The PDK used here is IHP SG13G2 with a modified .lib file: the timing, capacitance and power values were changed, while the .lef, .gds and wire RC files are unchanged. All results below are for the modified .lib, and differ from what the original PDK gives.

### config.mk
export PLATFORM = ihp-sg13g2
export DESIGN_NAME = instr_fetch_decode
export DESIGN_NICKNAME = d
export VERILOG_FILES = /design/src/rtl/fetch_pkg.sv /design/src/rtl/instr_decoder.sv /design/src/rtl/instr_fetch_decode.sv
export SDC_FILE = /design/constraint.sdc
export NUM_CORES = 1
export LEC_CHECK = 0
export BUFFER_PORTS_ARGS = -buffer_cell sg13g2_buf_4
export CAP_MARGIN = 20
export CELL_PAD_IN_SITES_DETAIL_PLACEMENT = 2
export CELL_PAD_IN_SITES_GLOBAL_PLACEMENT = 2
export CORE_MARGIN = 20
export CORE_UTILIZATION = 39
export DETAILED_ROUTE_END_ITERATION = 8
export LIB_FILES = /design/modified/sg13g2_stdcell_typ_1p20V_25C.lib
export PLACE_DENSITY_LB_ADDON = 0.1
export RECOVER_POWER = 25
export SYNTH_ARGS = -nofsm -noshare
export SYNTH_HDL_FRONTEND = slang
export SYNTH_SLANG_ARGS = --single-unit
export TNS_END_PERCENT = 30
### constraint.sdc
create_clock -name CLK -period 2.1 [get_ports CLK]
set_input_delay 0.105 -clock CLK [delete_from_list [all_inputs] [get_ports CLK]]
set_output_delay 0.105 -clock CLK [all_outputs]
set_load 0.02 [all_outputs]
### src/rtl/fetch_pkg.sv
// fetch_pkg: shared definitions for the instruction fetch/decode block.
//   - state_t    : controller states (FETCH, WAIT, DECODE, EXEC, HALT)
//   - OP_*       : 4-bit opcodes held in IR[7:4]
//   - FS_*       : ALU function-select codes
//   - *_HI/*_LO  : instruction field bit positions
//   - ctrl_t     : bundle of decoded control fields
package fetch_pkg;

    typedef enum logic [2:0] {
        FETCH  = 3'd0,
        WAIT   = 3'd1,
        DECODE = 3'd2,
        EXEC   = 3'd3,
        HALT   = 3'd4
    } state_t;

    localparam logic [3:0] OP_NOP  = 4'h0;
    localparam logic [3:0] OP_MOVA = 4'h1;
    localparam logic [3:0] OP_INC  = 4'h2;
    localparam logic [3:0] OP_ADD  = 4'h3;
    localparam logic [3:0] OP_SUB  = 4'h4;
    localparam logic [3:0] OP_AND  = 4'h5;
    localparam logic [3:0] OP_OR   = 4'h6;
    localparam logic [3:0] OP_XOR  = 4'h7;
    localparam logic [3:0] OP_LDI  = 4'h8;
    localparam logic [3:0] OP_ADI  = 4'h9;
    localparam logic [3:0] OP_LD   = 4'hA;
    localparam logic [3:0] OP_ST   = 4'hB;
    localparam logic [3:0] OP_BRZ  = 4'hC;
    localparam logic [3:0] OP_BRN  = 4'hD;
    localparam logic [3:0] OP_JMP  = 4'hE;
    localparam logic [3:0] OP_HALT = 4'hF;

    localparam logic [3:0] FS_MOV   = 4'b0000;
    localparam logic [3:0] FS_INC   = 4'b0001;
    localparam logic [3:0] FS_ADD   = 4'b0010;
    localparam logic [3:0] FS_SUB   = 4'b0101;
    localparam logic [3:0] FS_AND   = 4'b1000;
    localparam logic [3:0] FS_OR    = 4'b1001;
    localparam logic [3:0] FS_XOR   = 4'b1010;
    localparam logic [3:0] FS_PASSB = 4'b1100;

    localparam int OPC_HI = 7;
    localparam int OPC_LO = 4;
    localparam int LA_HI  = 3;
    localparam int LA_LO  = 2;
    localparam int RA_HI  = 1;
    localparam int RA_LO  = 0;

    typedef struct packed {
        logic       pl;
        logic       jb;
        logic       bc;
        logic [1:0] la;
        logic [1:0] ra;
        logic [1:0] da;
        logic [1:0] aa;
        logic [1:0] ba;
        logic       mb;
        logic [3:0] fs;
        logic       md;
        logic       rw;
        logic       mw;
    } ctrl_t;

endpackage

### src/rtl/instr_decoder.sv
// instr_decoder: purely combinational decode of an 8-bit instruction word.
// Ports:
//   i_ir              in   8  instruction register
//   o_pl/o_jb/o_bc    out  1  PC control (load, jump/branch select, branch cond)
//   o_la/o_ra         out  2  IR[3:2] / IR[1:0] (branch offset halves)
//   o_da/o_aa/o_ba    out  2  register addresses (dest, A, B)
//   o_mb              out  1  immediate on B bus
//   o_fs              out  4  ALU function select
//   o_md/o_rw/o_mw    out  1  memory-to-reg, reg write, mem write
//   o_halt            out  1  opcode is HALT
module instr_decoder
    import fetch_pkg::*;
(
    input  logic [7:0] i_ir,
    output logic       o_pl,
    output logic       o_jb,
    output logic       o_bc,
    output logic [1:0] o_la,
    output logic [1:0] o_ra,
    output logic [1:0] o_da,
    output logic [1:0] o_aa,
    output logic [1:0] o_ba,
    output logic       o_mb,
    output logic [3:0] o_fs,
    output logic       o_md,
    output logic       o_rw,
    output logic       o_mw,
    output logic       o_halt
);

    logic [3:0] w_opc;
    assign w_opc = i_ir[OPC_HI:OPC_LO];

    always_comb begin
        o_pl   = 1'b0;
        o_jb   = 1'b0;
        o_bc   = 1'b0;
        o_mb   = 1'b0;
        o_fs   = FS_MOV;
        o_md   = 1'b0;
        o_rw   = 1'b0;
        o_mw   = 1'b0;
        o_halt = 1'b0;
        // Register/offset fields are pure bit slices, independent of opcode.
        o_la   = i_ir[LA_HI:LA_LO];
        o_ra   = i_ir[RA_HI:RA_LO];
        o_da   = i_ir[LA_HI:LA_LO];
        o_aa   = i_ir[LA_HI:LA_LO];
        o_ba   = i_ir[RA_HI:RA_LO];
        case (w_opc)
            OP_NOP:  ;
            OP_MOVA: begin o_fs = FS_MOV;   o_rw = 1'b1; end
            OP_INC:  begin o_fs = FS_INC;   o_rw = 1'b1; end
            OP_ADD:  begin o_fs = FS_ADD;   o_rw = 1'b1; end
            OP_SUB:  begin o_fs = FS_SUB;   o_rw = 1'b1; end
            OP_AND:  begin o_fs = FS_AND;   o_rw = 1'b1; end
            OP_OR:   begin o_fs = FS_OR;    o_rw = 1'b1; end
            OP_XOR:  begin o_fs = FS_XOR;   o_rw = 1'b1; end
            OP_LDI:  begin o_fs = FS_PASSB; o_rw = 1'b1; o_mb = 1'b1; end
            OP_ADI:  begin o_fs = FS_ADD;   o_rw = 1'b1; o_mb = 1'b1; end
            OP_LD:   begin o_md = 1'b1;     o_rw = 1'b1; end
            OP_ST:   o_mw = 1'b1;
            OP_BRZ:  o_pl = 1'b1;
            OP_BRN:  begin o_pl = 1'b1; o_bc = 1'b1; end
            OP_JMP:  begin o_pl = 1'b1; o_jb = 1'b1; end
            OP_HALT: o_halt = 1'b1;
            default: ;
        endcase
    end

endmodule

### src/rtl/instr_fetch_decode.sv
// instr_fetch_decode: multi-cycle fetch/decode controller.
// Fetches the instruction at PC over a req/ready handshake, latches it in IR,
// decodes it and presents the controls for exactly one EXEC cycle.
// Ports:
//   CLK, RST_N            clock, asynchronous active-low reset
//   PC        in  AW      current program counter
//   IMEM_REQ  out 1       fetch request, held until IMEM_RDY
//   IMEM_ADDR out AW      fetch address (PC captured at fetch start)
//   IMEM_RDY  in  1       instruction data valid
//   IMEM_DATA in  IW      instruction word
//   CTRL_VALID out 1      one-cycle strobe qualifying all control outputs
//   PL/JB/BC, LAddress/RAddress, DA/AA/BA, MB, FS, MD, RW, MW   decoded controls
//   HALTED    out 1       core halted (level)
//   FETCH_ERR out 1       sticky fetch timeout flag
module instr_fetch_decode
    import fetch_pkg::*;
#(
    parameter int AW      = 4,
    parameter int IW      = 8,
    parameter int TIMEOUT = 15
) (
    input  logic          CLK,
    input  logic          RST_N,
    input  logic [AW-1:0] PC,
    output logic          IMEM_REQ,
    output logic [AW-1:0] IMEM_ADDR,
    input  logic          IMEM_RDY,
    input  logic [IW-1:0] IMEM_DATA,
    output logic          CTRL_VALID,
    output logic          PL,
    output logic          JB,
    output logic          BC,
    output logic [1:0]    LAddress,
    output logic [1:0]    RAddress,
    output logic [1:0]    DA,
    output logic [1:0]    AA,
    output logic [1:0]    BA,
    output logic          MB,
    output logic [3:0]    FS,
    output logic          MD,
    output logic          RW,
    output logic          MW,
    output logic          HALTED,
    output logic          FETCH_ERR
);

    localparam int CW = $clog2(TIMEOUT + 1);
    // A WAIT cycle without data that starts with this count pushes the
    // counter to TIMEOUT, i.e. it is the last cycle allowed.
    localparam logic [CW-1:0] CNT_LAST = CW'(TIMEOUT - 1);

    state_t        r_state,  w_state_nxt;
    logic [IW-1:0] r_ir,     w_ir_nxt;
    logic [CW-1:0] r_cnt,    w_cnt_nxt;
    logic [AW-1:0] r_addr,   w_addr_nxt;
    logic          r_req,    w_req_nxt;
    logic          r_valid,  w_valid_nxt;
    ctrl_t         r_ctrl,   w_ctrl_nxt;
    logic          r_halted, w_halted_nxt;
    logic          r_err,    w_err_nxt;

    logic       w_pl, w_jb, w_bc, w_mb, w_md, w_rw, w_mw, w_halt;
    logic [1:0] w_la, w_ra, w_da, w_aa, w_ba;
    logic [3:0] w_fs;
    ctrl_t      w_dec;

    instr_decoder u_dec (
        .i_ir   (r_ir),
        .o_pl   (w_pl),
        .o_jb   (w_jb),
        .o_bc   (w_bc),
        .o_la   (w_la),
        .o_ra   (w_ra),
        .o_da   (w_da),
        .o_aa   (w_aa),
        .o_ba   (w_ba),
        .o_mb   (w_mb),
        .o_fs   (w_fs),
        .o_md   (w_md),
        .o_rw   (w_rw),
        .o_mw   (w_mw),
        .o_halt (w_halt)
    );

    assign w_dec = {w_pl, w_jb, w_bc, w_la, w_ra, w_da, w_aa, w_ba,
                    w_mb, w_fs, w_md, w_rw, w_mw};

    always_ff @(posedge CLK or negedge RST_N) begin
        if (!RST_N) begin
            r_state  <= FETCH;
            r_ir     <= '0;
            r_cnt    <= '0;
            r_addr   <= '0;
            r_req    <= 1'b0;
            r_valid  <= 1'b0;
            r_ctrl   <= '0;
            r_halted <= 1'b0;
            r_err    <= 1'b0;
        end else begin
            r_state  <= w_state_nxt;
            r_ir     <= w_ir_nxt;
            r_cnt    <= w_cnt_nxt;
            r_addr   <= w_addr_nxt;
            r_req    <= w_req_nxt;
            r_valid  <= w_valid_nxt;
            r_ctrl   <= w_ctrl_nxt;
            r_halted <= w_halted_nxt;
            r_err    <= w_err_nxt;
        end
    end

    always_comb begin
        w_state_nxt  = r_state;
        w_ir_nxt     = r_ir;
        w_cnt_nxt    = r_cnt;
        w_addr_nxt   = r_addr;
        w_req_nxt    = r_req;
        w_halted_nxt = r_halted;
        w_err_nxt    = r_err;
        // Controls and strobe are only ever loaded on the DECODE edge, so they
        // fall back to zero after the single EXEC cycle.
        w_valid_nxt  = 1'b0;
        w_ctrl_nxt   = '0;
        case (r_state)
            FETCH: begin
                w_addr_nxt  = PC;
                w_req_nxt   = 1'b1;
                w_cnt_nxt   = '0;
                w_state_nxt = WAIT;
            end
            WAIT: begin
                // Data has priority over the timeout in the final cycle.
                if (IMEM_RDY) begin
                    w_ir_nxt    = IMEM_DATA;
                    w_req_nxt   = 1'b0;
                    w_state_nxt = DECODE;
                end else begin
                    w_cnt_nxt = r_cnt + 1'b1;
                    if (r_cnt == CNT_LAST) begin
                        w_err_nxt    = 1'b1;
                        w_halted_nxt = 1'b1;
                        w_req_nxt    = 1'b0;
                        w_state_nxt  = HALT;
                    end
                end
            end
            DECODE: begin
                if (w_halt) begin
                    w_halted_nxt = 1'b1;
                    w_state_nxt  = HALT;
                end else begin
                    w_ctrl_nxt  = w_dec;
                    w_valid_nxt = 1'b1;
                    w_state_nxt = EXEC;
                end
            end
            EXEC:    w_state_nxt = FETCH;
            HALT:    ;
            default: w_state_nxt = FETCH;
        endcase
    end

    assign IMEM_REQ   = r_req;
    assign IMEM_ADDR  = r_addr;
    assign CTRL_VALID = r_valid;
    assign PL         = r_ctrl.pl;
    assign JB         = r_ctrl.jb;
    assign BC         = r_ctrl.bc;
    assign LAddress   = r_ctrl.la;
    assign RAddress   = r_ctrl.ra;
    assign DA         = r_ctrl.da;
    assign AA         = r_ctrl.aa;
    assign BA         = r_ctrl.ba;
    assign MB         = r_ctrl.mb;
    assign FS         = r_ctrl.fs;
    assign MD         = r_ctrl.md;
    assign RW         = r_ctrl.rw;
    assign MW         = r_ctrl.mw;
    assign HALTED     = r_halted;
    assign FETCH_ERR  = r_err;

endmodule
### ihp-sg13g2_excerpts/config.mk
# Excerpt of ihp-sg13g2/config.mk
# The design's config.mk overrides what is set with ?=.
export DONT_USE_CELLS += \
sg13g2_lgcp_1 \
sg13g2_sighold \
sg13g2_slgcp_1 \
sg13g2_dfrbp_2
export CORE_MARGIN ?= 17.5
export PLACE_DENSITY ?= 0.65
export MIN_ROUTING_LAYER    ?= Metal2
export MAX_ROUTING_LAYER    ?= Metal5
### ihp-sg13g2_excerpts/tech.lef
# Excerpt of ihp-sg13g2/lef/sg13g2_tech.lef
LAYER Metal2
  TYPE ROUTING ;
  DIRECTION VERTICAL ;
  PITCH 0.48 ;
  WIDTH 0.20 ;
END Metal2
LAYER Metal3
  TYPE ROUTING ;
  DIRECTION HORIZONTAL ;
  PITCH 0.42 ;
  WIDTH 0.20 ;
END Metal3
LAYER Metal4
  TYPE ROUTING ;
  DIRECTION VERTICAL ;
  PITCH 0.48 ;
  WIDTH 0.20 ;
END Metal4
LAYER Metal5
  TYPE ROUTING ;
  DIRECTION HORIZONTAL ;
  PITCH 0.42 ;
  WIDTH 0.20 ;
END Metal5
# Excerpt of ihp-sg13g2/lef/sg13g2_stdcell.lef
SITE CoreSite
  CLASS CORE ;
  SIZE 0.48 BY 3.78 ;
END CoreSite
### ihp-sg13g2_excerpts/setRC.tcl
# Excerpt of ihp-sg13g2/setRC.tcl
# Resistance in kohm and capacitance in pF, per um of wire. Final timing uses extracted values instead.
set_layer_rc -layer Metal2 -resistance 2.53519E-03 -capacitance 1.69121E-04
set_layer_rc -layer Metal3 -resistance 1.54329E-03 -capacitance 1.82832E-04
set_layer_rc -layer Metal4 -resistance 6.31424E-04 -capacitance 1.66454E-04
set_layer_rc -layer Metal5 -resistance 6.84051E-04 -capacitance 8.57431E-05
set_wire_rc -signal -resistance 2.07259E-03 -capacitance 1.73072E-04
set_wire_rc -clock -resistance 2.48603E-03 -capacitance 1.44812E-04
### ihp-sg13g2_excerpts/modified/cells.lib
/* Modified .lib (not the original IHP SG13G2 values) */
/* Excerpt of the modified library that the flow read. It holds, for a selection of cell families,
   the type with the most instances after synthesis of run 1. It also covers part of the worst setup
   path after synthesis of run 1. Some of that path's arcs have their delay table, with only the
   index points near the path's slews and loads. Further tables are examples, with their first few
   index points only. Other cells, attributes and tables are omitted. */
/* /design/modified/sg13g2_stdcell_typ_1p20V_25C.lib (modified) */
library (sg13g2_stdcell_typ_1p20V_25C) {
  delay_model : table_lookup;
  capacitive_load_unit (1,pf);
  leakage_power_unit : "1pW";
  time_unit : "1ns";
  voltage_unit : "1V";
  input_threshold_pct_fall : 50;
  input_threshold_pct_rise : 50;
  nom_voltage : 1.2;
  output_threshold_pct_fall : 50;
  output_threshold_pct_rise : 50;
  slew_lower_threshold_pct_fall : 20;
  slew_lower_threshold_pct_rise : 20;
  slew_upper_threshold_pct_fall : 80;
  slew_upper_threshold_pct_rise : 80;
  power_lut_template (POWER_7x7ds1) {
    variable_1 : input_transition_time;
    variable_2 : total_output_net_capacitance;
  }
  lu_table_template (TIMING_DELAY_7x7ds1) {
    variable_1 : input_net_transition;
    variable_2 : total_output_net_capacitance;
  }
  power_lut_template (passive_POWER_7x1ds1) {
    variable_1 : input_transition_time;
  }
  cell (sg13g2_a21o_1) {
    area : 12.7008;
    cell_leakage_power : 113.973;
    pin (X) {
      direction : "output";
      function : "((A1*A2)+B1)";
      timing () {
        related_pin : "A1";
        timing_sense : positive_unate;
        timing_type : combinational;
        cell_rise (TIMING_DELAY_7x7ds1) {
          index_1 ("0.0186, 0.0966, 0.174");
          index_2 ("0.001, 0.0234, 0.039");
          values ( \
            "0.0936917, 0.175694, 0.226749", \
            "0.135306, 0.217452, 0.268483", \
            "0.164798, 0.248247, 0.299317" \
          );
        }
      }
    }
    pin (A1) {
      direction : "input";
      capacitance : 0.0041579;
      rise_capacitance : 0.00414627;
      fall_capacitance : 0.00416954;
    }
    pin (A2) {
      direction : "input";
      capacitance : 0.00429523;
      rise_capacitance : 0.00436263;
      fall_capacitance : 0.00422782;
    }
    pin (B1) {
      direction : "input";
      capacitance : 0.00402639;
      rise_capacitance : 0.00412482;
      fall_capacitance : 0.00392798;
    }
  }
  cell (sg13g2_and2_1) {
    area : 9.072;
    cell_leakage_power : 88.0704;
    pin (X) {
      direction : "output";
      function : "(A*B)";
    }
    pin (A) {
      direction : "input";
      capacitance : 0.00343246;
      rise_capacitance : 0.0034349;
      fall_capacitance : 0.00343;
    }
    pin (B) {
      direction : "input";
      capacitance : 0.00342376;
      rise_capacitance : 0.00349583;
      fall_capacitance : 0.0033517;
    }
  }
  cell (sg13g2_and2_2) {
    area : 10.8864;
    pin (X) {
      direction : "output";
      function : "(A*B)";
      timing () {
        related_pin : "A";
        timing_sense : positive_unate;
        timing_type : combinational;
        cell_fall (TIMING_DELAY_7x7ds1) {
          index_1 ("0.174, 0.3294, 0.6408");
          index_2 ("0.001, 0.0468");
          values ( \
            "0.197049, 0.295795", \
            "0.253062, 0.358759", \
            "0.331034, 0.451236" \
          );
        }
      }
    }
    pin (A) {
      direction : "input";
      capacitance : 0.00342716;
      rise_capacitance : 0.00343256;
      fall_capacitance : 0.00342175;
    }
    pin (B) {
      direction : "input";
      capacitance : 0.00344685;
      rise_capacitance : 0.0035254;
      fall_capacitance : 0.00336829;
    }
  }
  cell (sg13g2_buf_1) {
    area : 7.2576;
    cell_leakage_power : 46.3331;
    pin (X) {
      direction : "output";
      function : "A";
    }
    pin (A) {
      direction : "input";
      capacitance : 0.00244446;
      rise_capacitance : 0.00247615;
      fall_capacitance : 0.00241277;
    }
  }
  cell (sg13g2_buf_16) {
    area : 45.36;
    pin (X) {
      direction : "output";
      function : "A";
      timing () {
        related_pin : "A";
        timing_sense : positive_unate;
        timing_type : combinational;
        cell_rise (TIMING_DELAY_7x7ds1) {
          index_1 ("0.0966, 0.174, 0.3294");
          index_2 ("0.001, 0.3744, 0.624");
          values ( \
            "0.0973544, 0.175527, 0.221254", \
            "0.122747, 0.203016, 0.24854", \
            "0.159673, 0.24437, 0.289528" \
          );
        }
      }
    }
    pin (A) {
      direction : "input";
      capacitance : 0.0184139;
      rise_capacitance : 0.0187227;
      fall_capacitance : 0.0181051;
    }
  }
  cell (sg13g2_dfrbpq_1) {
    area : 48.9888;
    cell_leakage_power : 265.468;
    pin (Q) {
      direction : "output";
      function : "IQ";
      timing () {
        related_pin : "CLK";
        timing_sense : non_unate;
        timing_type : rising_edge;
        cell_rise (TIMING_DELAY_7x7ds1) {
          index_1 ("0.0186, 0.0966, 0.174");
          index_2 ("0.001, 0.0234");
          values ( \
            "0.184448, 0.261436", \
            "0.228782, 0.306448", \
            "0.259071, 0.336595" \
          );
        }
      }
    }
    pin (CLK) {
      direction : "input";
      capacitance : 0.00326822;
      rise_capacitance : 0.00350383;
      fall_capacitance : 0.00299334;
      internal_power () {
        rise_power (passive_POWER_7x1ds1) {
          index_1 ("0.0186, 0.0966");
          values ( \
            "0.0106049, 0.0102341" \
          );
        }
      }
    }
    pin (D) {
      direction : "input";
      capacitance : 0.00167515;
      rise_capacitance : 0.00166325;
      fall_capacitance : 0.00168707;
    }
    pin (RESET_B) {
      direction : "input";
      capacitance : 0.00600226;
      rise_capacitance : 0.00601398;
      fall_capacitance : 0.00599249;
    }
    ff (IQ,IQN) {
      clear : "RESET_B'";
      clocked_on : "CLK";
      next_state : "D";
    }
  }
  cell (sg13g2_inv_1) {
    area : 5.4432;
    cell_leakage_power : 24.5712;
    pin (Y) {
      direction : "output";
      function : "!(A)";
      timing () {
        related_pin : "A";
        timing_sense : negative_unate;
        timing_type : combinational;
        cell_rise (TIMING_DELAY_7x7ds1) {
          index_1 ("0.0186, 0.0966, 0.174");
          index_2 ("0.001, 0.0234, 0.039");
          values ( \
            "0.0232381, 0.0959335, 0.144795", \
            "0.0450117, 0.143938, 0.194746", \
            "0.055889, 0.181964, 0.238698" \
          );
        }
      }
    }
    pin (A) {
      direction : "input";
      capacitance : 0.00444455;
      rise_capacitance : 0.00452476;
      fall_capacitance : 0.00436435;
    }
  }
  cell (sg13g2_mux2_1) {
    area : 18.144;
    cell_leakage_power : 142.877;
    pin (X) {
      direction : "output";
      function : "(!S*A0)+(S*A1)";
      timing () {
        related_pin : "A0";
        timing_sense : positive_unate;
        timing_type : combinational;
        cell_rise (TIMING_DELAY_7x7ds1) {
          index_1 ("0.0186, 0.0966");
          index_2 ("0.001, 0.0234");
          values ( \
            "0.133751, 0.25331", \
            "0.193875, 0.313996" \
          );
        }
      }
      internal_power () {
        related_pin : "S";
        rise_power (POWER_7x7ds1) {
          index_1 ("0.0186, 0.0966");
          index_2 ("0.001, 0.0234, 0.039");
          values ( \
            "0.0058999, 0.00614729, 0.00616517", \
            "0.00584053, 0.00607537, 0.00611333" \
          );
        }
      }
    }
    pin (A0) {
      direction : "input";
      capacitance : 0.00330885;
      rise_capacitance : 0.00335938;
      fall_capacitance : 0.00325832;
    }
    pin (A1) {
      direction : "input";
      capacitance : 0.00343269;
      rise_capacitance : 0.00348301;
      fall_capacitance : 0.00338236;
    }
    pin (S) {
      direction : "input";
      capacitance : 0.00600987;
      rise_capacitance : 0.00606494;
      fall_capacitance : 0.0059548;
    }
  }
  cell (sg13g2_nand2_1) {
    area : 7.2576;
    cell_leakage_power : 59.3093;
    pin (Y) {
      direction : "output";
      function : "!(A*B)";
    }
    pin (A) {
      direction : "input";
      capacitance : 0.00438661;
      rise_capacitance : 0.00445001;
      fall_capacitance : 0.00432321;
    }
    pin (B) {
      direction : "input";
      capacitance : 0.00452674;
      rise_capacitance : 0.00470597;
      fall_capacitance : 0.0043475;
    }
  }
  cell (sg13g2_nand2b_1) {
    area : 9.072;
    pin (Y) {
      direction : "output";
      function : "!(!A_N*B)";
      timing () {
        related_pin : "A_N";
        timing_sense : positive_unate;
        timing_type : combinational;
        cell_fall (TIMING_DELAY_7x7ds1) {
          index_1 ("0.0186, 0.0966");
          index_2 ("0.001, 0.0234");
          values ( \
            "0.098361, 0.249137", \
            "0.148927, 0.300635" \
          );
        }
      }
    }
    pin (A_N) {
      direction : "input";
      capacitance : 0.00340811;
      rise_capacitance : 0.00345359;
      fall_capacitance : 0.00336264;
    }
    pin (B) {
      direction : "input";
      capacitance : 0.00459856;
      rise_capacitance : 0.00477844;
      fall_capacitance : 0.0044187;
    }
  }
  cell (sg13g2_nand4_1) {
    area : 10.8864;
    pin (Y) {
      direction : "output";
      function : "!(A*B*C*D)";
      timing () {
        related_pin : "D";
        timing_sense : negative_unate;
        timing_type : combinational;
        cell_fall (TIMING_DELAY_7x7ds1) {
          index_1 ("0.0186, 0.0966, 0.174");
          index_2 ("0.001, 0.0234, 0.039");
          values ( \
            "0.130241, 0.409597, 0.601999", \
            "0.170807, 0.455276, 0.648245", \
            "0.198605, 0.492095, 0.685908" \
          );
        }
      }
    }
    pin (A) {
      direction : "input";
      capacitance : 0.00436397;
      rise_capacitance : 0.00441175;
      fall_capacitance : 0.00431616;
    }
    pin (B) {
      direction : "input";
      capacitance : 0.00457572;
      rise_capacitance : 0.00472261;
      fall_capacitance : 0.00442881;
    }
    pin (C) {
      direction : "input";
      capacitance : 0.00460419;
      rise_capacitance : 0.0047704;
      fall_capacitance : 0.00443797;
    }
    pin (D) {
      direction : "input";
      capacitance : 0.004559;
      rise_capacitance : 0.00474433;
      fall_capacitance : 0.00437368;
    }
  }
  cell (sg13g2_nor2_1) {
    area : 7.2576;
    cell_leakage_power : 29.8525;
    pin (Y) {
      direction : "output";
      function : "!(A+B)";
      timing () {
        related_pin : "A";
        timing_sense : negative_unate;
        timing_type : combinational;
        cell_rise (TIMING_DELAY_7x7ds1) {
          index_1 ("0.0186, 0.0966");
          index_2 ("0.001, 0.0234");
          values ( \
            "0.0478206, 0.197125", \
            "0.0747961, 0.232606" \
          );
        }
      }
      internal_power () {
        related_pin : "B";
        rise_power (POWER_7x7ds1) {
          index_1 ("0.0186, 0.0966");
          index_2 ("0.001, 0.0234, 0.039");
          values ( \
            "0.00203968, 0.00242118, 0.00242347", \
            "0.00196351, 0.00218989, 0.00222233" \
          );
        }
      }
    }
    pin (A) {
      direction : "input";
      capacitance : 0.00343597;
      rise_capacitance : 0.00340376;
      fall_capacitance : 0.00346817;
    }
    pin (B) {
      direction : "input";
      capacitance : 0.00329854;
      rise_capacitance : 0.00338183;
      fall_capacitance : 0.00321523;
    }
  }
  cell (sg13g2_o21ai_1) {
    area : 9.072;
    cell_leakage_power : 89.9144;
    pin (Y) {
      direction : "output";
      function : "!((A1+A2)*B1)";
      timing () {
        related_pin : "A1";
        timing_sense : negative_unate;
        timing_type : combinational;
        cell_rise (TIMING_DELAY_7x7ds1) {
          index_1 ("0.0186, 0.0966");
          index_2 ("0.001, 0.0234, 0.039");
          values ( \
            "0.0935781, 0.313078, 0.463378", \
            "0.133488, 0.358445, 0.509141" \
          );
        }
      }
    }
    pin (A1) {
      direction : "input";
      capacitance : 0.00468645;
      rise_capacitance : 0.00481521;
      fall_capacitance : 0.0045577;
    }
    pin (A2) {
      direction : "input";
      capacitance : 0.00464343;
      rise_capacitance : 0.00490328;
      fall_capacitance : 0.00438359;
    }
    pin (B1) {
      direction : "input";
      capacitance : 0.00446139;
      rise_capacitance : 0.00458647;
      fall_capacitance : 0.0043363;
    }
  }
  cell (sg13g2_or2_1) {
    area : 9.072;
    cell_leakage_power : 80.4265;
    pin (X) {
      direction : "output";
      function : "(A+B)";
      timing () {
        related_pin : "A";
        timing_sense : positive_unate;
        timing_type : combinational;
        cell_rise (TIMING_DELAY_7x7ds1) {
          index_1 ("0.0186, 0.0966");
          index_2 ("0.001, 0.0234");
          values ( \
            "0.0738404, 0.160267", \
            "0.122525, 0.209637" \
          );
        }
      }
    }
    pin (A) {
      direction : "input";
      capacitance : 0.00283906;
      rise_capacitance : 0.00282819;
      fall_capacitance : 0.00284992;
    }
    pin (B) {
      direction : "input";
      capacitance : 0.00264169;
      rise_capacitance : 0.0027013;
      fall_capacitance : 0.00258206;
    }
  }
}
(results with the modified .lib)
## Word-level counts from Yosys, hierarchy flattened

Index checks and enable logic that the tools add are counted.

| storage, ports and cells | value |
|---|---|
| register bits after elaboration | 44 |
| input bits | 15 |
| output and inout bits | 29 |
| word-level logic and storage cells | 86 |

| cells by class | value |
|---|---|
| add/sub/neg operators | 1 |
| equality and inequality tests | 23 |
| multiplexer cells | 26 |
| bitwise logic cells | 2 |
| reduce and logical (&&, ||, !) cells | 13 |

Operators by type and width:

| operator | number |
|---|---|
| two-way mux 21 bit | 2 |
| equality test 4 bit, second input constant | 9 |
| case mux 4 bit (7 select lines) | 1 |
| equality test 4 x 3 -> 1 bit, second input constant | 4 |
| two-way mux 1 bit | 15 |
| case mux 3 bit (4 select lines) | 1 |
| OR reduction 10 bit | 1 |
| two-way mux 3 bit | 3 |
| equality test 4 x 2 -> 1 bit, second input constant | 2 |
| case mux 4 bit (2 select lines) | 1 |
| AND reduction 2 bit | 4 |
| adder 4 x 1 -> 4 bit, second input constant | 1 |
| equality test 4 x 1 -> 1 bit, second input constant | 1 |
| two-way mux 4 bit | 1 |
| != test 2 bit, second input constant | 2 |
| case mux 1 bit (2 select lines) | 2 |
| AND reduction 4 bit | 1 |
| nonzero test 2 bit | 2 |
| OR reduction 2 bit | 2 |
| equality test 3 x 1 -> 1 bit, second input constant | 1 |
| equality test 3 x 2 -> 1 bit, second input constant | 1 |
| equality test 3 bit, second input constant | 1 |
| zero test 3 bit | 1 |
| != test 3 bit, second input constant | 1 |
| other kinds (4) | 5 |

## Logic depth before layout (Yosys ltp)

Gate-level depths: netlist of run 1.

| logic depth | value |
|---|---|
| depth in word-level cells | 5 |
| mapped depth | 6 |
| mapped depth without buffers | 4 |

## By module

From an unflattened synthesis of run 1, not the netlist that was laid out.

| second synthesis, totals | value |
|---|---|
| cell total of the unflattened synthesis | 165 |
| area total of the unflattened synthesis | 3481.8 sq um |

Modules (own cells, without submodules):

| module | instances | cells each | area each (sq um) | sequential area each (sq um) |
|---|---|---|---|---|
| instr_fetch_decode | 1 | 131 | 3198.7 | 2155.5 |
| instr_decoder | 1 | 34 | 283.0 | 0.0 |

## Worst setup path after synthesis of run 1

No wires, ideal clock.

| timing | value |
|---|---|
| path kind | register -> register |
| start point | reg r_ir[7] |
| end point | reg r_state[1] |
| setup time | 0.151 ns |
| data arrival time | 1.096 ns |
| required time | 1.949 ns |
| path slack | 0.853 ns |
| stages on the path, launching flop included | 5 |
| buffers on the path | 1 |
| period minus slack after synthesis | 1.247 ns |
| path through | dfrbpq_1 -> buf_16 -> nand4_1 -> and2_2 -> nand2b_1 |

| between the ends | value |
|---|---|
| word-level cells in the longest chain between the ends | 4 |

Ends and longest elaborated chain:

| what | RTL line | source |
|---|---|---|
| from (decl) | instr_fetch_decode.sv:53 | `logic [IW-1:0] r_ir, w_ir_nxt;` |
| from (signal assigned) | instr_fetch_decode.sv:101 | `r_ir <= w_ir_nxt;` |
| equality test 4 bit | instr_decoder.sv:50 | `case (w_opc)` |
| two-way mux 1 bit | instr_decoder.sv:50 |  |
| two-way mux 3 bit | instr_fetch_decode.sv:148 | `if (w_halt) begin` |
| case mux 3 bit (4 select lines) | instr_fetch_decode.sv:124 | `case (r_state)` |
| to (signal assigned) | instr_fetch_decode.sv:100 | `r_state <= w_state_nxt;` |
| to (decl) | instr_fetch_decode.sv:52 | `state_t r_state, w_state_nxt;` |

Every way passes these cells.
A chain may end at the register's enable or synchronous reset.

## Worst setup path after layout of run 1

| timing | value |
|---|---|
| start point | reg r_state[1] |
| end point | reg r_ir[3] |

| between the ends | value |
|---|---|
| word-level cells in the longest chain between the ends | 2 |

Ends and longest elaborated chain:

| what | RTL line |
|---|---|
| equality test 3 x 1 -> 1 bit | instr_fetch_decode.sv:124 |
| AND reduction 2 bit (no source line) | - |

Every way passes these cells.

## Use of the excerpt's cells after synthesis of run 1

Cells by type:

| cell | number | area of all instances (sq um) |
|---|---|---|
| dfrbpq_1 | 38 | 1861.6 |
| mux2_1 | 15 | 272.2 |
| nor2_1 | 11 | 79.8 |
| and2_1 | 7 | 63.5 |
| buf_1 | 7 | 50.8 |
| nand2_1 | 7 | 50.8 |
| inv_1 | 6 | 32.7 |
| nand2b_1 | 5 | 45.4 |
| o21ai_1 | 5 | 45.4 |
| a21o_1 | 3 | 38.1 |
| nand4_1 | 3 | 32.7 |
| buf_16 | 1 | 45.4 |
| and2_2 | 1 | 10.9 |
| or2_1 | 1 | 9.1 |
| types not in the excerpt (13) | 31 | 339.2 |
| total | 141 | 2977.3 |

## Worst setup path after synthesis of run 1, arc by arc

No wires, ideal clock.

| start of the path | value |
|---|---|
| path kind | register -> register |
| clock arrival at the launching flip-flop | 0.0000 ns |

Arc by arc:

| cell | timing arc | edges | input transition (ns) | load capacitance (pF) | cell delay (ns) | arrival at the output (ns) |
|---|---|---|---|---|---|---|
| dfrbpq_1 | CLK -> Q | rise -> rise | 0.0000 | 0.0187 | 0.2347 | 0.2347 |
| buf_16 | A -> X | rise -> rise | 0.1005 | 0.0382 | 0.1064 | 0.3411 |
| nand4_1 | D -> Y | rise -> fall | 0.0282 | 0.0157 | 0.3186 | 0.6596 |
| and2_2 | A -> X | fall -> fall | 0.3311 | 0.0185 | 0.2938 | 0.9534 |
| nand2b_1 | A_N -> Y | fall -> fall | 0.0796 | 0.0017 | 0.1425 | 1.0960 |

| at the end point | value |
|---|---|
| data arrival time | 1.0960 ns |
| required time | 1.9486 ns |
| path slack | 0.8526 ns |

(results with the modified .lib)
==> summary.txt, run 1 <==
Synthesis
  – Mapped Cells: 141
  – Yosys top cell by area: sg13g2_dfrbpq_1
  – Area share of the largest cell type after synthesis: 0.625
  – Distinct cell type count of the synthesized netlist: 27
  – Area of the mapped netlist: 0.00298 mm²
  – Sequential element share of the synthesized area: 0.625
  – Average size of a mapped cell: 21.1 µm²
  – Total of warnings raised by yosys: 1
  – Count of state elements after synthesis: 38
  – Syn nets: 156
  – Top cells by area in the synthesized netlist: sg13g2_dfrbpq_1 63%, sg13g2_mux2_1 9.1%, sg13g2_nor2_1 2.7%

Floorplanning
  – Total number of placement rows: 22
  – IO Count: 44
  – Total Die Area: 0.0162 mm²
  – Initial core utilization: 0.412
  – Die H: 127 µm
  – Core outline area: 0.00722 mm²
  – Die width: 127 µm
  – Total number of tap cells: 0

Clock tree
  – H-tree Lvls: 3
  – Clock latency reported for the late side of the worst-skew pair: 0.25 ns
  – Number of instances resized during post-cts repair: 0
  – Number of clock sinks seen by CTS: 38
  – Number of setup buffers added after CTS: 0
  – Clock tree root buffer cell: sg13g2_buf_4
  – Number of buffers created by CTS: 9
  – CTS max path bufs: 2
  – Clock tree from TritonCTS: built
  – Count of hold-fix buffers inserted at cts: 0
  – Clock transition at the register clock pins on the worst setup and hold paths after CTS: 0.05 ns

Power and ir drop
  – Clock share of power: 0.157
  – Power density of the placed cells: 653 mW/mm²
  – Logic gate share of total power: 0.271
  – Leakage Power: 109 nW
  – Sequential cell fraction of total power: 0.572
  – Design internal power: 1.72 mW
  – Post-route total power: 2.38 mW
  – VDD IR max: 0.00466 V
  – Net switching share of the total power: 0.278
  – Power dissipated by switching net loads: 0.662 mW

STA
  – Total negative setup slack: 0 ns
  – Crit share post-route: 0.716
  – Slew at the pin closest to its max-slew limit: 0.415 ns
  – Worst setup slack after layout: 0.597 ns
  – Worst slew margin: 0.834
  – Count of pins over their slew limit: 0
  – Pins over their fanout limit: 0
  – Final Hold Vio Count: 0
  – Setup-failing EPs final: 0
  – Highest clock rate: 0.665 GHz
  – Setup repair after global routing missed its margin: false
  – Minimum clock period after layout: 1.50 ns
  – Clock skew: 0.00589 ns

Route
  – Routed Antenna Nets: 0
  – Number of DRC violations after detailed routing: 0
  – Wire length reported by the detailed router: 5690 µm
  – Drt first pass iters: 4
  – Post-DR wirelength/cell: 29.6 µm
  – Starting DRC count in detailed routing: 50
  – Detail-routed via count per cell: 5.92
  – Total via count after detailed routing: 1137

Global route
  – Global-route wire length before repair: 8730 µm
  – Number of antenna violations at the first check in global routing: 0
  – Global-route congestion overflow total: 0
  – Largest net degree at the start of global routing: 9
  – Total routing usage reported by global routing: 0.0513
  – Number of global-route vias before repair: 1273

Finish
  – Layout filler cell count: 427
  – Multi-input logic area: 916 µm²
  – Sequential Area: 0.00186 mm²
  – Antenna fix cells: 0
  – Fraction of final layout cells with drive strength greater than 1: 0.292
  – Finished Core Util: 0.505
  – Area growth, synth to finish: 22.5%
  – Final net count: 207

Setup path
  – Maximum fanout along the worst path: 8
  – Critical path data arrival time: 1.60 ns
  – Critical path class: flop to flop
  – Reg2Reg Depth: 5
  – Kind of launch point of the worst setup path: flop
  – Kind of cell with the highest combined delay on the critical path: buffers and inverters
  – Crit end category: flop
  – Reg2reg end: r_ir[3]
  – R2r setup slk: 0.60 ns
  – Required time of the critical path: 2.20 ns
  – Reg2Reg Launch Point: r_state[1]
  – Ordered cell list for the critical path: nor2_1 -> nand3_1 -> buf_1 -> buf_1 -> mux2_1
  – Most prevalent standard cell on the critical path: sg13g2_buf_1
  – Number of buffers and inverters on the critical path: 2
  – Highest cell delay on the worst timing path: 0.35 ns
  – Slowest cell on the critical path: sg13g2_mux2_1

Place
  – Total of buffers placed on input and output ports: 43
  – Final estimated routing congestion in global placement: 0.483
  – Worst slack at placement: 0.611 ns
  – HPWL Detailed: 4500 µm

Status
  – Result of the run: complete, no violations

Hold path
  – Hold EP: FETCH_ERR
  – Cell depth of the worst hold path: 2
  – Classification of the worst-slack hold path: primary input to flop
  – Hold_sp: IMEM_RDY

Job
  – Maximum capacitance violations: 0
cells in the mapped netlist:
library cell / instances
sg13g2_dfrbpq_1: 38
sg13g2_mux2_1: 15
sg13g2_nor2_1: 11
sg13g2_and2_1: 7
sg13g2_buf_1: 7
sg13g2_nand2_1: 7
sg13g2_nor2b_1: 7
sg13g2_inv_1: 6
sg13g2_nand2b_1: 5
sg13g2_o21ai_1: 5
sg13g2_nor3_1: 4
sg13g2_a21o_1: 3
sg13g2_a21oi_1: 3
sg13g2_a22oi_1: 3
sg13g2_nand4_1: 3
sg13g2_nor4_1: 3
sg13g2_buf_2: 2
sg13g2_buf_4: 2
sg13g2_nand3_1: 2
sg13g2_a221oi_1: 1
sg13g2_and2_2: 1
sg13g2_buf_16: 1
sg13g2_buf_8: 1
sg13g2_mux2_2: 1
sg13g2_nand3b_1: 1
sg13g2_nor2_2: 1
sg13g2_or2_1: 1
per-stage QoR:
step | hold slack (ns) | instance area (µm²) | instances
floorplan | 0.219 | 2980 | 141
global placement | 0.325 | 3510 | 181
detailed placement | 0.327 | 3510 | 181
CTS | 0.0654 | 3660 | 192
global route | 0.0869 | 3650 | 192
finish | 0.103 | 3650 | 192
worst max-delay path by stage:
| stage | startpoint | endpoint | slack, ns | cells past startpoint |
|---|---|---|---|---|
| after floorplan | r_ir[7] | r_state[1] | 0.85 | 4 |
| after global placement | r_ir[6] | r_state[1] | 0.64 | 3 |
| after detailed placement | r_state[1] | r_ir[3] | 0.61 | 5 |
| after CTS | r_state[1] | r_ir[3] | 0.59 | 5 |
| after global routing | r_state[1] | r_ir[2] | 0.51 | 5 |
| final | r_state[1] | r_ir[3] | 0.60 | 5 |
placed cells by master (no fill, tap or decap), types with 6 or more instances in the layout:
cell type / instances
sg13g2_dfrbpq_1: 38
sg13g2_nand2_1: 7
sg13g2_and2_1: 7
sg13g2_inv_1: 6
sg13g2_buf_1: 11
sg13g2_nor2b_1: 7
sg13g2_mux2_1: 15
sg13g2_nor2_1: 11
sg13g2_buf_4: 51
flip-flops by register name, summed over array words and instances (netlist names), 2 cells and up:
| signal | cells |
|---|---|
| r_cnt | 4 |
| BA | 2 |
| AA | 2 |
| r_state | 3 |
| r_ir | 8 |
| IMEM_ADDR | 4 |
| FS | 4 |
metal layers:
metal | vias up | wire (µm) | global-route usage
Metal1 | 606 | - | -
Metal2 | 529 | 3450 | 0.145
Metal3 | 2 | 2240 | 0.0697
Metal4 | 0 | 1 | 0
Metal5 | - | 0 | 0
power groups by stage:
stage                     clock network (mW)  logic, mW  registers, mW
final                                  0.373      0.645           1.36
after floorplan                            0      0.444           1.38
after global routing                   0.413      0.696           1.38
after detailed placement                   0      0.654           1.38
after global placement                     0      0.631           1.37
after CTS                              0.387      0.657           1.37
final cells by class:
cell class | count | area share
timing repair buffer | 53 | 0.189
multi-input combinational | 84 | 0.251
inverter | 6 | 0.00895
clock buffer | 11 | 0.0408
sequential | 38 | 0.510
kinds of logic (layout without fill, tap and decap cells):
logic type,Yosys count,after routing,share of synthesized area
compound gates,15,15,0.0530
mux,16,16,0.0981
simple gates,53,53,0.157
flops,38,38,0.625
buf+inv,19,70,0.0670
Note: power is estimated with default switching activity, not from simulation.
==> inputs of run 2 (changes only) <==
CORE_UTILIZATION = 33   (was 39)
clock period = 1.3 ns   (was 2.1 ns; I/O delays follow)
(results with the modified .lib)
==> summary.txt, run 2 (same netlist as run 1, synthesis figures left out) <==
Status
  – Result of the run: complete, no violations

STA
  – Count of pins over their slew limit: 0
  – Minimum clock period after layout: 1.24 ns
  – Slew at the pin closest to its max-slew limit: 0.273 ns
  – Hold_ws: 0.0771 ns
  – Setup-failing EPs final: 0
  – Total negative setup slack: 0 ns
  – Worst slew margin: 0.891
  – Pins over their fanout limit: 0
  – Highest clock rate: 0.807 GHz
  – Final Hold Vio Count: 0
  – Clock skew: 0.00588 ns
  – Crit share post-route: 0.954

Clock tree
  – Clock tree root buffer cell: sg13g2_buf_4
  – Count of hold-fix buffers inserted at cts: 0
  – H-tree Lvls: 3
  – Clock latency reported for the late side of the worst-skew pair: 0.24 ns
  – Clock transition at the register clock pins on the worst setup and hold paths after CTS: 0.05 ns
  – CTS max path bufs: 2
  – Clock tree from TritonCTS: built
  – Number of buffers created by CTS: 9
  – Number of clock sinks seen by CTS: 38

Setup path
  – Kind of launch point of the worst setup path: flop
  – Slowest cell on the critical path: sg13g2_and2_2
  – Number of buffers and inverters on the critical path: 0
  – Reg2Reg Depth: 4
  – Required time of the critical path: 1.40 ns
  – Reg2reg end: BA[1]
  – Maximum fanout along the worst path: 6
  – R2r setup slk: 0.06 ns
  – Ordered cell list for the critical path: nor2_1 -> and2_1 -> and2_2 -> and2_1
  – Critical path depth: 4
  – Critical path class: flop to flop
  – Reg2Reg Launch Point: r_state[2]
  – Critical path data arrival time: 1.34 ns
  – Highest cell delay on the worst timing path: 0.29 ns
  – Crit end category: flop
  – Kind of cell with the highest combined delay on the critical path: simple AND/OR/NAND/NOR gates
  – Most prevalent standard cell on the critical path: sg13g2_and2_1

Floorplanning
  – Die H: 135 µm
  – Total number of placement rows: 24
  – Die width: 135 µm
  – Total Die Area: 0.0182 mm²
  – Initial core utilization: 0.347
  – Core outline area: 0.00858 mm²
  – IO Count: 44
  – Total number of tap cells: 0

Route
  – Number of DRC violations after detailed routing: 0
  – Starting DRC count in detailed routing: 63
  – Metal3 wire length: 2230 µm
  – Metal4 wire length: 110 µm
  – Drt first pass iters: 5
  – Detail-routed via count per cell: 5.73
  – Routed Antenna Nets: 0
  – Total via count after detailed routing: 1208
  – Wire length reported by the detailed router: 6110 µm
  – Post-DR wirelength/cell: 29.0 µm
  – Post-route Metal2 wirelength: 3780 µm

Place
  – Total of buffers placed on input and output ports: 43
  – HPWL Detailed: 4810 µm
  – Final estimated routing congestion in global placement: 0.478

Job
  – Maximum capacitance violations: 0

Power and ir drop
  – Leakage Power: 140 nW
  – VDD IR max: 0.00946 V
  – Power density of the placed cells: 1040 mW/mm²

Global route
  – Global-route wire length before repair: 9640 µm
  – Number of global-route vias before repair: 1345
  – Total routing usage reported by global routing: 0.0507
  – Largest net degree at the start of global routing: 9
  – Global-route congestion overflow total: 0
  – Number of antenna violations at the first check in global routing: 0

Finish
  – Most frequent standard cell in the layout excluding fill and tap cells: sg13g2_buf_4
  – Final net count: 226
  – Fraction of final layout cells with drive strength greater than 1: 0.299
  – Reg with most FFs: r_ir
  – Commonest cells after routing, fill and taps aside: 51 x sg13g2_buf_4, 36 x sg13g2_dfrbpq_1, 28 x sg13g2_buf_1
  – Antenna fix cells: 0
  – Area growth, synth to finish: 27.7%
  – Max reg flops: 8

Hold path
  – Cell depth of the worst hold path: 2
  – Hold_sp: IMEM_RDY
  – Classification of the worst-slack hold path: primary input to flop
  – Hold EP: FETCH_ERR
## run 2: changes by cell type in the layout (fill, tap and decap cells not counted)
cell | previous run | this run
sg13g2_and2_1 | 7 | 6
sg13g2_and2_2 | 1 | 2
sg13g2_buf_1 | 11 | 28
sg13g2_buf_2 | 2 | 4
sg13g2_dfrbpq_1 | 38 | 36
sg13g2_dfrbpq_2 | 0 | 2
sg13g2_nor2b_1 | 7 | 5
sg13g2_nor2b_2 | 0 | 2
## run 2: layout make-up
| class | instances | area, µm² |
|---|---|---|
| Fill cell | 548 | 4780 |
| Timing Repair Buffer | 72 | 831 |
| Inverter | 6 | 32.7 |
| Multi-Input combinational cell | 84 | 925 |
| Clock buffer | 11 | 149 |
| Sequential cell | 38 | 1870 |
## run 2: metal layers
| layer | vias to the layer above | share of wire | global-route usage |
|---|---|---|---|
| Metal5 | - | 0 | 0 |
| Metal3 | 17 | 0.36 | 0.0678 |
| Metal1 | 640 | - | - |
| Metal4 | 0 | 0.018 | 0 |
| Metal2 | 551 | 0.62 | 0.145 |
## run 2: how the worst max path moves through the flow
stage	slack [ns]	end	from
floorplan	0.05	r_state[1]	r_ir[7]
global placement	0.07	r_state[2]	r_cnt[3]
detailed placement	0.03	BC	r_state[0]
CTS	0.001	BC	r_state[0]
global route	-0.006	r_state[2]	r_cnt[1]
finish	0.06	BA[1]	r_state[2]
## run 2: repair_timing
item,CTS,global route
setup buffers,0,3
gates resized for setup,1,5
pin swaps,0,3
setup endpoints to repair,1,15
## run 2: where the power goes
part	internal, mW	total (mW)	switching [mW]
registers	1.98	2.13	0.148
logic	0.554	1.22	0.670
clock network	0.311	0.595	0.284
total	2.85	3.95	1.10
## run 2: through the flow
stage	util	cells	area (µm²)	setup WS, ns	power (mW)
global placement	0.423	197	3630	0.0719	3.31
global route	0.443	211	3800	-0.00552	4.17
detailed placement	0.423	197	3630	0.0279	3.37
finish	0.443	211	3800	0.0603	3.95
floorplan	-	141	2980	0.0526	2.94
CTS	0.440	208	3780	0.000951	3.98
==> inputs of run 3 (changes only) <==
RECOVER_POWER = 50   (was 25)
(results with the modified .lib)
==> summary.txt, run 3 (same netlist as run 1, synthesis figures left out) <==
Power and ir drop
  – Power density of the placed cells: 1060 mW/mm²
  – Leakage Power: 141 nW
  – VDD IR max: 0.00946 V
  – Post-route total power: 3.92 mW

Route
  – Total via count after detailed routing: 1211
  – Metal4 wire length: 95 µm
  – Routed Antenna Nets: 0
  – Wire length reported by the detailed router: 6140 µm
  – Starting DRC count in detailed routing: 62
  – Number of DRC violations after detailed routing: 0
  – Uppermost layer routed: Metal4
  – Post-route Metal2 wirelength: 3800 µm
  – Post-DR wirelength/cell: 29.1 µm
  – Metal3 wire length: 2250 µm
  – Detail-routed via count per cell: 5.74
  – Drt first pass iters: 4

Floorplanning
  – Initial core utilization: 0.347
  – Total number of placement rows: 24
  – Die width: 135 µm
  – Total number of tap cells: 0
  – Total Die Area: 0.0182 mm²
  – Die H: 135 µm
  – IO Count: 44
  – Core outline area: 0.00858 mm²

Setup path
  – Slowest cell on the critical path: sg13g2_and2_2
  – Kind of launch point of the worst setup path: flop
  – Most prevalent standard cell on the critical path: sg13g2_and2_1
  – Kind of cell with the highest combined delay on the critical path: simple AND/OR/NAND/NOR gates
  – Maximum fanout along the worst path: 6
  – Required time of the critical path: 1.40 ns
  – Crit end category: flop
  – Worst Setup SP: r_state[2]
  – R2r setup slk: 0.06 ns
  – Highest cell delay on the worst timing path: 0.29 ns
  – Reg2Reg Launch Point: r_state[2]
  – Ordered cell list for the critical path: nor2_1 -> and2_1 -> and2_2 -> and2_1
  – Critical path class: flop to flop
  – Termination of the worst setup path: BA[1]
  – Reg2reg end: BA[1]
  – Critical path data arrival time: 1.34 ns
  – Number of buffers and inverters on the critical path: 0
  – Critical path depth: 4
  – Reg2Reg Depth: 4

STA
  – Clock skew: 0.00557 ns
  – Worst slew margin: 0.891
  – Final Hold Vio Count: 0
  – Pins over their fanout limit: 0
  – Hold_ws: 0.0771 ns
  – Slew at the pin closest to its max-slew limit: 0.273 ns
  – Minimum clock period after layout: 1.24 ns
  – Highest clock rate: 0.807 GHz
  – Setup-failing EPs final: 0
  – Count of pins over their slew limit: 0
  – Crit share post-route: 0.954
  – Total negative setup slack: 0 ns

Clock tree
  – CTS max path bufs: 2
  – Number of buffers created by CTS: 9
  – Clock tree root buffer cell: sg13g2_buf_4
  – Count of hold-fix buffers inserted at cts: 0
  – H-tree Lvls: 3
  – Clock latency reported for the late side of the worst-skew pair: 0.24 ns
  – Clock tree from TritonCTS: built
  – Number of clock sinks seen by CTS: 38
  – Clock transition at the register clock pins on the worst setup and hold paths after CTS: 0.05 ns

Status
  – Result of the run: complete, no violations

Global route
  – Largest net degree at the start of global routing: 9
  – Global-route congestion overflow total: 0
  – Number of global-route vias before repair: 1345
  – Number of antenna violations at the first check in global routing: 0
  – Total routing usage reported by global routing: 0.0507
  – Global-route wire length before repair: 9640 µm

Place
  – Area after DPL: 0.00363 mm²
  – Final estimated routing congestion in global placement: 0.478
  – HPWL Detailed: 4810 µm
  – Total of buffers placed on input and output ports: 43
  – Placed Cells incl. Taps: 197

Finish
  – Max reg flops: 8
  – Commonest cells after routing, fill and taps aside: 40 x sg13g2_buf_1, 39 x sg13g2_buf_4, 36 x sg13g2_dfrbpq_1
  – Final non-filler cell total: 211
  – Final net count: 226
  – Reg with most FFs: r_ir
  – Area growth, synth to finish: 24.8%
  – Layout filler cell count: 559
  – Fraction of final layout cells with drive strength greater than 1: 0.242
  – Cell area after layout: 0.00372 mm²
  – Most frequent standard cell in the layout excluding fill and tap cells: sg13g2_buf_1
  – Antenna fix cells: 0

Job
  – Maximum capacitance violations: 0

Hold path
  – Classification of the worst-slack hold path: primary input to flop
==> run 3: cell count changes in the layout (fill, tap and decap cells not counted) <==
| cell | delta |
|---|---|
| sg13g2_buf_1 | +12 |
| sg13g2_buf_4 | -12 |
==> run 3: layout make-up <==
| cell class | count | area (µm²) | area share |
|---|---|---|---|
| clock buffers | 11 | 149 | 0.0400 |
| inverters | 6 | 32.7 | 0.00879 |
| multi-input cells | 84 | 925 | 0.249 |
| flip-flops and latches | 38 | 1870 | 0.502 |
| repair buffers | 72 | 744 | 0.200 |
==> run 3: how the worst min path moves through the flow <==
stage,start,endpoint,slack (ns),cells past startpoint
global placement,RST_N,r_cnt[2],0.32,1
global route,IMEM_RDY,FETCH_ERR,0.06,2
finish,IMEM_RDY,FETCH_ERR,0.08,2
floorplan,RST_N,AA[0],0.18,0
detailed placement,IMEM_RDY,FETCH_ERR,0.32,2
CTS,IMEM_RDY,FETCH_ERR,0.06,2
==> run 3: metrics by stage <==
stage,worst slack [ns],utilization
3_3_place_gp,0.0719,0.423
5_1_grt,-0.00552,0.433
6_report,0.0603,0.433
3_5_place_dp,0.0279,0.423
4_1_cts,0.000951,0.440
2_1_floorplan,0.0526,-
==> run 3: power by group <==
group / internal [mW] / switching, mW / total, mW
combinational: 0.525 / 0.670 / 1.20
clock: 0.311 / 0.284 / 0.596
sequential: 1.98 / 0.146 / 2.13
total: 2.82 / 1.10 / 3.92
==> run 3: what timing repair did <==
action / in CTS / in global routing
gates resized for setup: 1 / 5
pin swaps: 0 / 3
endpoints found under the setup margin: 1 / 15
setup buffers: 0 / 3
endpoints found under the hold margin: 0 / 0
==> run 3: per-layer routing <==
| layer | vias up | GRT usage |
|---|---|---|
| Metal1 | 640 | - |
| Metal2 | 556 | 0.145 |
| Metal3 | 15 | 0.0678 |
| Metal4 | 0 | 0 |
| Metal5 | - | 0 |
